<file path="config.mk">
export PLATFORM = ihp-sg13g2
export DESIGN_NAME = cmd_arbiter
export DESIGN_NICKNAME = d
export VERILOG_FILES = /design/src/rtl/cmd_arbiter.sv
export SDC_FILE = /design/constraint.sdc
export NUM_CORES = 1
export LEC_CHECK = 0
export ABC_AREA = 0
export BUFFER_PORTS_ARGS = -buffer_cell sg13g2_buf_2
export CORE_AREA = 25 25 88 91
export CTS_BUF_LIST = sg13g2_buf_2
export DETAILED_ROUTE_END_ITERATION = 10
export DIE_AREA = 0 0 113 116
export HOLD_SLACK_MARGIN = 0.06
export MAX_ROUTING_LAYER = Metal4
export PLACE_DENSITY = 0.69
export SLEW_MARGIN = 10
export SYNTH_ARGS = -nofsm -noshare
export SYNTH_HDL_FRONTEND = slang
export SYNTH_SLANG_ARGS = --single-unit
export TNS_END_PERCENT = 1
</file>
<file path="constraint.sdc">
create_clock -name clk -period 1.1 [get_ports clk]
set_clock_uncertainty 0.05 [all_clocks]
set_input_delay 0 -clock clk [delete_from_list [all_inputs] [get_ports clk]]
set_output_delay 0 -clock clk [all_outputs]
set_load 0.02 [all_outputs]
</file>
<file path="src/rtl/cmd_arbiter.sv">
// Two-requester command arbiter with round-robin fairness and a single outstanding command.
// Optional ack deadline enabled by defining CMD_TIMEOUT_EN.
module cmd_arbiter #(
  parameter int TIMEOUT_CYCLES = 1024,
  parameter int ADDR_W         = 8
) (
  input  logic              clk,
  input  logic              reset,
  input  logic              req0_valid,
  input  logic [2:0]        req0_cmd,
  input  logic [ADDR_W-1:0] req0_addr,
  input  logic              req1_valid,
  input  logic [2:0]        req1_cmd,
  input  logic [ADDR_W-1:0] req1_addr,
  output logic              grant0,
  output logic              grant1,
  output logic              done0,
  output logic              done1,
  output logic              err0,
  output logic              err1,
  output logic              cmd_valid,
  output logic [2:0]        command,
  output logic [ADDR_W-1:0] address,
  input  logic              app_ack,
  output logic              busy
);

  typedef enum logic [1:0] {IDLE, ISSUE, RELEASE} state_t;

  if (TIMEOUT_CYCLES < 2 || TIMEOUT_CYCLES > 65535) begin : g_bad_timeout
    $error("cmd_arbiter: TIMEOUT_CYCLES must be in 2..65535");
  end

  state_t              state_reg, state_next;
  logic                cmd_valid_reg, cmd_valid_next;
  logic [2:0]          command_reg, command_next;
  logic [ADDR_W-1:0]   address_reg, address_next;
  logic                last_owner_reg, last_owner_next;
  logic                grant0_reg, grant0_next;
  logic                grant1_reg, grant1_next;
  logic                done0_reg, done0_next;
  logic                done1_reg, done1_next;
  logic                pick;

`ifdef CMD_TIMEOUT_EN
  localparam logic [15:0] TIMEOUT_LAST = 16'(TIMEOUT_CYCLES - 1);
  logic [15:0]         count_reg, count_next;
  logic                err0_reg, err0_next;
  logic                err1_reg, err1_next;
`endif

  // last_owner_reg is also the owner of the command in flight, since it only changes on grant
  always_comb begin
    state_next      = state_reg;
    cmd_valid_next  = cmd_valid_reg;
    command_next    = command_reg;
    address_next    = address_reg;
    last_owner_next = last_owner_reg;
    grant0_next     = 1'b0;
    grant1_next     = 1'b0;
    done0_next      = 1'b0;
    done1_next      = 1'b0;
    pick            = (req0_valid && req1_valid) ? ~last_owner_reg : req1_valid;
`ifdef CMD_TIMEOUT_EN
    count_next      = count_reg;
    err0_next       = 1'b0;
    err1_next       = 1'b0;
`endif
    case (state_reg)
      IDLE: begin
        if (req0_valid || req1_valid) begin
          command_next    = pick ? req1_cmd : req0_cmd;
          address_next    = pick ? req1_addr : req0_addr;
          grant0_next     = ~pick;
          grant1_next     = pick;
          last_owner_next = pick;
          cmd_valid_next  = 1'b1;
          state_next      = ISSUE;
`ifdef CMD_TIMEOUT_EN
          count_next      = '0;
`endif
        end
      end
      ISSUE: begin
        if (app_ack) begin
          done0_next     = ~last_owner_reg;
          done1_next     = last_owner_reg;
          cmd_valid_next = 1'b0;
          state_next     = RELEASE;
        end
`ifdef CMD_TIMEOUT_EN
        else if (count_reg == TIMEOUT_LAST) begin
          err0_next      = ~last_owner_reg;
          err1_next      = last_owner_reg;
          cmd_valid_next = 1'b0;
          state_next     = RELEASE;
        end else begin
          count_next = count_reg + 16'd1;
        end
`endif
      end
      RELEASE: begin
        state_next = IDLE;
      end
      default: begin
        state_next     = IDLE;
        cmd_valid_next = 1'b0;
      end
    endcase
  end

  always_ff @(posedge clk) begin
    if (reset) begin
      state_reg      <= IDLE;
      cmd_valid_reg  <= 1'b0;
      command_reg    <= 3'd0;
      address_reg    <= '0;
      last_owner_reg <= 1'b1;
      grant0_reg     <= 1'b0;
      grant1_reg     <= 1'b0;
      done0_reg      <= 1'b0;
      done1_reg      <= 1'b0;
`ifdef CMD_TIMEOUT_EN
      count_reg      <= '0;
      err0_reg       <= 1'b0;
      err1_reg       <= 1'b0;
`endif
    end else begin
      state_reg      <= state_next;
      cmd_valid_reg  <= cmd_valid_next;
      command_reg    <= command_next;
      address_reg    <= address_next;
      last_owner_reg <= last_owner_next;
      grant0_reg     <= grant0_next;
      grant1_reg     <= grant1_next;
      done0_reg      <= done0_next;
      done1_reg      <= done1_next;
`ifdef CMD_TIMEOUT_EN
      count_reg      <= count_next;
      err0_reg       <= err0_next;
      err1_reg       <= err1_next;
`endif
    end
  end

  assign grant0    = grant0_reg;
  assign grant1    = grant1_reg;
  assign done0     = done0_reg;
  assign done1     = done1_reg;
  assign cmd_valid = cmd_valid_reg;
  assign command   = command_reg;
  assign address   = address_reg;
  assign busy      = (state_reg != IDLE);

`ifdef CMD_TIMEOUT_EN
  assign err0 = err0_reg;
  assign err1 = err1_reg;
`else
  assign err0 = 1'b0;
  assign err1 = 1'b0;
`endif

endmodule

</file>
==> impl_metrics.tcl, run 1 <==
set metrics [dict create \
    drt_drc_violations_left 0 \
    crit_arrival_ns 1.08 \
    layout-area-overhead-vs-synth_pct 65.0 \
    max_cap_viol_count 0 \
    critical_path.startpoint_type "primary input" \
    ctsLongestPathBuffers 2 \
    achievable-frequency_ghz 0.948 \
    synth_area_per_cell_um2 18.7 \
    wl_metal3_mm 1.69 \
    max-slew-margin-rel_pct 93.1 \
    clk_root_buf "buf_2" \
    placement_row_count 17 \
    drtIter0Drc 45 \
    metal4RoutedLength_um 64 \
    cts.htree.levels 2 \
    drt-metal2-wl_mm 2.19 \
    post_synthesis_instance_area_mm2 0.00150 \
    power.ir.vdd_worst_mv 6.29 \
    cp_data_required_time_ns 1.13 \
    outcome "finished clean" \
    clkTransAtPathRegs_ns 0.06 \
    largest_reg_flops 8 \
    dr.pass1.iters 4 \
    vertical_die_dimension_um 116 \
    gp_congestion 0.669 \
    insertion_delay_ns 0.19 \
    number_of_global_route_vias_before_repair 877 \
    initial_core_util_pct 37.4 \
    antenna_violating_nets_post_route 0 \
    grt_antenna_before_repair 0 \
    yosys.area.top_type "dfrbpq_1" \
    clkSinkCount 19 \
    cts_post_setup_buffers_inserted 0 \
    timing.final.crit_share_pct 95.9 \
    synth_sequential_area_ratio_pct 62.1 \
    crit_type "in2reg" \
    synthesis.instances 80 \
    rrSetupSlack_ns 0.08 \
    fanout_violations 0 \
    flip_flop_and_latch_count_after_synthesis 19 \
    timing.final.ws_setup_ns 0.0454 \
    ratio_of_cells_with_drive_above_1_in_the_final_layout_pct 31.8 \
    critical_path.max_fanout 3 \
    well_tap_count 0 \
    min_path_type "reg2reg" \
    via_per_inst 4.76 \
    power_per_unit_of_standard_cell_area_mw_per_mm2 600 \
    dp_cells 140 \
    ys_warn_count 1 \
    fin_crit_ns 1.05 \
    worst_setup_path_end_kind "flop" \
    rsz0062_at_grt "no" \
    core_area_mm2 0.00401 \
    vias 823 \
    post_drt_wl_per_cell_um 22.8 \
    nNetsFinal 201 \
    placement.setup.worst_slack_ns 0.0877 \
    routed_wl_mm 3.94 \
    synth_top_cell_area_share_pct 62.1 \
    most-common-layout-cells "buf_2, dlygate4sd3_1, nand2_1" \
    timing_worst_slew_pin_value_ns 0.174 \
    ios 46 \
    finalSetupViolations 0 \
    grt.total_usage_pct 5.97 \
    die_w_um 113 \
    tritoncts.num_buffers 5 \
    timing_max_transition_violations_final 0 \
    yosys.cell_types.count 20 \
    power.static_leakage_nw 117 \
    fin_util_pct 61.7 \
    globalRoute.totalOverflow 0 \
    instances_no_fill 173 \
    die-area_mm2 0.0131 \
    final.setup.tns_ns 0 \
    tritoncts "built" \
    timing.final.hold_violations 0 \
    final_common_cell "buf_2" \
    maximum_number_of_pins_on_one_net_before_global_route_repair 9 \
    ys_top_cells_by_area "dfrbpq_1, nand2_1, a22oi_1" \
    numPortBuffers 43 \
    placed_wire_length_estimate_after_detailed_placement_mm 3.00 \
    antenna_cells 0 \
    global_route_wire_length_before_repair_mm 5.95 \
]
-- area by class of cell --
cell class              count  area, um^2
clock buffers               5        45.4
clock inverters             1        5.44
fillers                   204        1540
inverters                   2        10.9
multi-input cells          52         470
flip-flops and latches     19         931
tie cells                  21         152
repair buffers             73         858
-- path summary, 6_finish.rpt --
| kind | startpoint | end | cells past startpoint |
|---|---|---|---|
| hold reg to reg | address[5] | address[5] | 2 |
| setup / recovery | req0_valid | cmd_valid | 6 |
| setup reg to reg | state_reg[1] | address[1] | 5 |
| hold / removal | address[5] | address[5] | 2 |
-- power by group --
part | total (mW) | internal [mW] | switching [mW]
Clock | 0.231 | 0.0930 | 0.138
Sequential | 1.02 | 0.996 | 0.0200
Combinational | 0.239 | 0.129 | 0.109
-- cell usage after synthesis (all sizes together) --
cell type	n
nand2	23
dfrbpq	19
a22oi	12
buf	5
and2	4
nor2	4
a21oi	2
and3	2
inv	2
nand2b	1
nor3	1
nor4	1
o21ai	1
or2	1
tiehi	1
tielo	1
-- through the flow --
stage	total power, mW	hold slack (ns)	area (um^2)
floorplan	1.12	0.00585	1640
global placement	1.20	0.111	1970
detailed placement	1.21	0.122	1970
CTS	1.50	0.244	2470
global route	1.55	0.262	2470
finish	1.48	0.240	2470
-- repair_timing --
item	in CTS	in global routing
endpoints found under the hold margin	16	0
endpoints found under the setup margin	0	6
resized for setup	0	3
hold buffers	27	0
-- routing by layer --
| metal | vias to the layer above | global-route usage, % | part of all wire (%) |
|---|---|---|---|
| Metal1 | 446 | - | - |
| Metal2 | 359 | 11.0 | 55 |
| Metal3 | 18 | 6.72 | 43 |
| Metal4 | 0 | 0 | 1.6 |
| Metal5 | - | - | 0 |
-- critical path: stages --
cell and delay (ns):
dlygate4sd3_1 0.36, buf_2 0.09, or2_1 0.13, a22oi_1 0.09, nor2_1 0.04, dlygate4sd3_1 0.37
-- cells by family after synthesis --
group | synth area share, %
other cells | 0.969
simple gates | 20.2
flops | 62.1
compound gates | 10.9
buf+inv | 5.81
Power figures use the tool's default switching activity.
==> run 2, diff against run 1 <==
--- a/config.mk
+++ b/config.mk
@@ -7,13 +7,15 @@
 export LEC_CHECK = 0
 export ABC_AREA = 0
 export BUFFER_PORTS_ARGS = -buffer_cell sg13g2_buf_2
-export CORE_AREA = 25 25 88 91
+export CELL_PAD_IN_SITES_DETAIL_PLACEMENT = 0
+export CELL_PAD_IN_SITES_GLOBAL_PLACEMENT = 1
+export CORE_MARGIN = 25
+export CORE_UTILIZATION = 36
 export CTS_BUF_LIST = sg13g2_buf_2
 export DETAILED_ROUTE_END_ITERATION = 10
-export DIE_AREA = 0 0 113 116
 export HOLD_SLACK_MARGIN = 0.06
 export MAX_ROUTING_LAYER = Metal4
-export PLACE_DENSITY = 0.69
+export PLACE_DENSITY_LB_ADDON = 0.1
 export SLEW_MARGIN = 10
 export SYNTH_ARGS = -nofsm -noshare
 export SYNTH_HDL_FRONTEND = slang
==> impl_metrics.tcl, run 2 (same netlist as run 1, synthesis figures left out) <==
set metrics [dict create \
    clkSinkCount 19 \
    rsz0062_at_grt "no" \
    critical_path_cell_count 7 \
    clk_root_buf "buf_2" \
    timing.hold.worst_path_depth 2 \
    timing.final.ws_setup_ns 0.120 \
    ios 46 \
    critical_path.cell_chain "dlygate4sd3_1, buf_2, or2_1, a21oi_2, buf_2, nand2_1, nand2_1" \
    reg2regPathDepth 5 \
    via_per_inst 4.54 \
    crit_type "in2reg" \
    max-slew-margin-rel_pct 93.9 \
    fin_worst_hold_slack_ns 0.243 \
    gp_congestion 0.620 \
    placement_row_count 16 \
    global_route_wire_length_before_repair_mm 5.92 \
    antenna_cells 0 \
    power.ir.vdd_worst_mv 3.94 \
    timing_worst_slew_pin_value_ns 0.154 \
    critical_path.n_buffers_inverters 3 \
    routed_wl_mm 4.04 \
    timing_max_transition_violations_final 0 \
    drtIter0Drc 44 \
    antenna_violating_nets_post_route 0 \
    largest_reg_flops 8 \
    ratio_of_cells_with_drive_above_1_in_the_final_layout_pct 31.8 \
    finalSetupViolations 0 \
    most-common-layout-cells "buf_2, dlygate4sd3_1, nand2_1" \
    instances_no_fill 173 \
    max_cap_viol_count 0 \
    crit_arrival_ns 1.01 \
    post_drt_wl_per_cell_um 23.3 \
    cp_slowest_stage_delay_ns 0.36 \
    min_path_type "reg2reg" \
    numPortBuffers 43 \
    clkTransAtPathRegs_ns 0.05 \
    worst_setup_path_end_kind "flop" \
    cp_slowest_cell "dlygate4sd3_1" \
    core_area_mm2 0.00386 \
    cp_data_required_time_ns 1.13 \
    tritoncts "built" \
    fanout_violations 0 \
    cts.htree.levels 2 \
    placed_wire_length_estimate_after_detailed_placement_mm 2.95 \
    layout-area-overhead-vs-synth_pct 66.3 \
    dr.pass1.iters 3 \
    placedInstanceArea_mm2 0.00201 \
    critical_path.startpoint_type "primary input" \
    vertical_die_dimension_um 115 \
    finalInstanceArea_mm2 0.00249 \
    well_tap_count 0 \
    dp_cells 140 \
    critical-path-top-delay-family "buffers and inverters" \
    initial_core_util_pct 38.8 \
    globalRoute.totalOverflow 0 \
    fin_crit_ns 0.980 \
    die_w_um 115 \
    die-area_mm2 0.0131 \
    power.static_leakage_nw 105 \
    critical_path.max_fanout 8 \
    achievable-frequency_ghz 1.02 \
    ctsLongestPathBuffers 2 \
    nNetsFinal 201 \
    power_per_unit_of_standard_cell_area_mw_per_mm2 601 \
    post-layout-total-power_mw 1.50 \
    tritoncts.num_buffers 5 \
    final.setup.tns_ns 0 \
    insertion_delay_ns 0.19 \
    outcome "finished clean" \
    number_of_global_route_vias_before_repair 847 \
    timing.final.crit_share_pct 89.1 \
    timing.final.hold_violations 0 \
    vias 786 \
    final_common_cell "buf_2" \
    maximum_number_of_pins_on_one_net_before_global_route_repair 9 \
    fin_util_pct 64.6 \
    placement.setup.worst_slack_ns 0.167 \
    grt_antenna_before_repair 0 \
    drt_drc_violations_left 0 \
    grt.total_usage_pct 6.22 \
]
[run 2: worst register-to-register path, stage by stage, from the launching register on]
cell,delay [ns]
dfrbpq_1,0.23
nor3_2,0.12
and3_1,0.21
buf_8,0.12
a22oi_1,0.08
nand2_1,0.04
[run 2: cell type report]
cell class                      count  area [um^2]
Fill cell                         196         1370
Sequential cell                    19          931
Timing Repair Buffer               73          878
Multi-Input combinational cell     52          470
Tie cell                           21          152
Clock buffer                        5         45.4
Inverter                            2         10.9
Clock inverter                      1         5.44
[run 2: where the power goes]
group / internal, mW / total (mW) / switching [mW]
clock network: 0.0930 / 0.240 / 0.147
registers: 0.995 / 1.01 / 0.0193
logic: 0.131 / 0.243 / 0.112
[run 2: path summary, 6_finish.rpt]
kind	start	endpoint	slack (ns)
max reg2reg	state_reg[1]	command[1]	0.13
min reg2reg	command[1]	command[1]	0.24
min	command[1]	command[1]	0.24
max	req1_valid	address[4]	0.12
[run 2: routing by layer]
layer,track usage [%],up-vias,wire (um)
Metal1,-,448,-
Metal2,12.3,332,2400
Metal3,6.35,6,1610
Metal4,0,0,27
Metal5,-,-,0
[run 2: repair_timing]
action	CTS	global route
hold endpoints to repair	17	0
hold buffers	27	0
resized for setup	0	1
setup buffers	0	1
endpoints found under the setup margin	0	1
==> run 3, diff against run 2 <==
--- a/config.mk
+++ b/config.mk
@@ -6,7 +6,7 @@
 export NUM_CORES = 1
 export LEC_CHECK = 0
 export ABC_AREA = 0
-export BUFFER_PORTS_ARGS = -buffer_cell sg13g2_buf_2
+export BUFFER_PORTS_ARGS = -buffer_cell sg13g2_buf_4
 export CELL_PAD_IN_SITES_DETAIL_PLACEMENT = 0
 export CELL_PAD_IN_SITES_GLOBAL_PLACEMENT = 1
 export CORE_MARGIN = 25
@@ -16,6 +16,7 @@
 export HOLD_SLACK_MARGIN = 0.06
 export MAX_ROUTING_LAYER = Metal4
 export PLACE_DENSITY_LB_ADDON = 0.1
+export SETUP_SLACK_MARGIN = 0.2
 export SLEW_MARGIN = 10
 export SYNTH_ARGS = -nofsm -noshare
 export SYNTH_HDL_FRONTEND = slang
==> impl_metrics.tcl, run 3 (same netlist as run 1, synthesis figures left out) <==
set metrics [dict create \
    worst_setup_path_end_kind "flop" \
    core_area_mm2 0.00386 \
    ios 46 \
    dr.pass1.iters 4 \
    final.setup.tns_ns 0 \
    post_drt_wl_per_cell_um 23.2 \
    crit_type "reg2reg" \
    clkSinkCount 19 \
    antenna_violating_nets_post_route 0 \
    maximum_number_of_pins_on_one_net_before_global_route_repair 9 \
    number_of_global_route_vias_before_repair 894 \
    die-area_mm2 0.0131 \
    outcome "finished clean" \
    timing.hold.worst_path_depth 4 \
    die_w_um 115 \
    routed_wl_mm 4.07 \
    insertion_delay_ns 0.19 \
    holdPathEnd "state_reg[0]" \
    tritoncts.num_buffers 5 \
    vias 809 \
    timing.final.crit_share_pct 80.8 \
    metal4RoutedLength_um 64 \
    global_route_wire_length_before_repair_mm 6.16 \
    ff_latch_area_um2 934 \
    reg2reg_to "address[0]" \
    cts.htree.levels 2 \
    power_per_unit_of_standard_cell_area_mw_per_mm2 556 \
    max_cap_viol_count 0 \
    achievable-frequency_ghz 1.12 \
    timing_worst_slew_pin_value_ns 0.133 \
    rrSetupSlack_ns 0.21 \
    grt_antenna_before_repair 0 \
    multi_input_area_um2 470 \
    grt.total_usage_pct 6.36 \
    nNetsFinal 203 \
    critical_path.max_fanout 8 \
    fanout_violations 0 \
    placedInstanceArea_mm2 0.00223 \
    power.ir.vdd_worst_mv 3.65 \
    power.static_leakage_nw 96.6 \
    initial_core_util_pct 38.8 \
    clkTransAtPathRegs_ns 0.06 \
    fin_crit_ns 0.889 \
    drtIter0Drc 42 \
    max-slew-margin-rel_pct 94.7 \
    finalInstanceArea_mm2 0.00279 \
    cp_data_required_time_ns 1.13 \
    antenna_cells 0 \
    ratio_of_cells_with_drive_above_1_in_the_final_layout_pct 34.3 \
    drt_drc_violations_left 0 \
    timing_max_transition_violations_final 0 \
    critical_path.startpoint_type "flop" \
    min_path_type "in2reg" \
    timing.final.hold_violations 0 \
    via_per_inst 4.62 \
    rsz0062_at_grt "yes" \
    final_common_cell "buf_4" \
    vertical_die_dimension_um 115 \
    numPortBuffers 43 \
    placed_wire_length_estimate_after_detailed_placement_mm 2.96 \
    well_tap_count 0 \
    drt-metal2-wl_mm 2.33 \
    globalRoute.totalOverflow 0 \
    ctsLongestPathBuffers 2 \
    tritoncts "built" \
    largest_reg_flops 8 \
    clk_root_buf "buf_2" \
    worst_hold_start "req1_valid" \
    crit_arrival_ns 0.91 \
    final.fill_count 170 \
    gp_congestion 0.620 \
    finalSetupViolations 0 \
    wl_metal3_mm 1.67 \
    layout-area-overhead-vs-synth_pct 86.2 \
    placement_row_count 16 \
    crit-reg2reg-launch "state_reg[0]" \
    reg2regPathDepth 5 \
    most-common-layout-cells "buf_4, dlygate4sd3_1, nand2_1" \
]
[run 3: cell types whose count changed in the layout (fill, tap and decap cells not counted), sizes merged]
| cell | before | now |
|---|---|---|
| dlygate4sd3 | 26 | 25 |
| buf | 52 | 54 |
| dlygate4sd2 | 0 | 1 |
[run 3: cell type report]
cell class,count,share of cell area (%)
timing repair buffer,75,42.0
sequential,19,33.5
multi-input combinational,52,16.8
tie,21,5.46
clock buffer,5,1.63
inverter,2,0.390
clock inverter,1,0.195
[run 3: metal layers]
layer / share of wire (%) / vias to the layer above / global-route usage [%]
Metal1: - / 453 / -
Metal2: 57 / 346 / 12.1
Metal3: 41 / 10 / 6.72
Metal4: 1.6 / 0 / 0.185
Metal5: 0 / - / -
[run 3: power by group]
part | internal [mW] | switching, mW
registers | 0.997 | 0.0211
logic | 0.183 | 0.115
clock network | 0.0930 | 0.143
total | 1.27 | 0.279
[run 3: worst max path at each step]
stage | start | endpoint | slack, ns | cells after the start
finish | state_reg[0] | address[0] | 0.21 | 5
detailed placement | state_reg[1] | address[0] | 0.15 | 5
global placement | state_reg[1] | command[1] | 0.15 | 5
global route | state_reg[0] | command[1] | 0.15 | 5
floorplan | state_reg[1] | address[0] | 0.28 | 5
CTS | state_reg[0] | command[1] | 0.20 | 5
[run 3: repair_timing]
item,CTS,global route
pin swaps,2,6
resized for setup,5,5
hold endpoints to repair,19,0
hold buffers,26,0
setup buffers,2,1
setup endpoints to repair,11,11
[run 3: critical path, stage by stage (launching register included)]
cell and delay (ns):
dfrbpq_2 0.22, nor3_2 0.11, and3_2 0.19, buf_8 0.09, a22oi_1 0.08, nand2_1 0.04
[run 3: stage by stage]
stage | setup WS [ns] | power, mW | hold slack, ns | util, % | cells
final | 0.211 | 1.55 | 0.0991 | 72.3 | 175
after global routing | 0.150 | 1.62 | 0.0915 | 72.3 | 175
after CTS | 0.201 | 1.56 | 0.0922 | 71.2 | 174
after detailed placement | 0.151 | 1.25 | 0.108 | 57.7 | 140
after global placement | 0.154 | 1.25 | 0.107 | 57.7 | 140
after floorplan | 0.285 | 1.12 | 0.00585 | - | 99
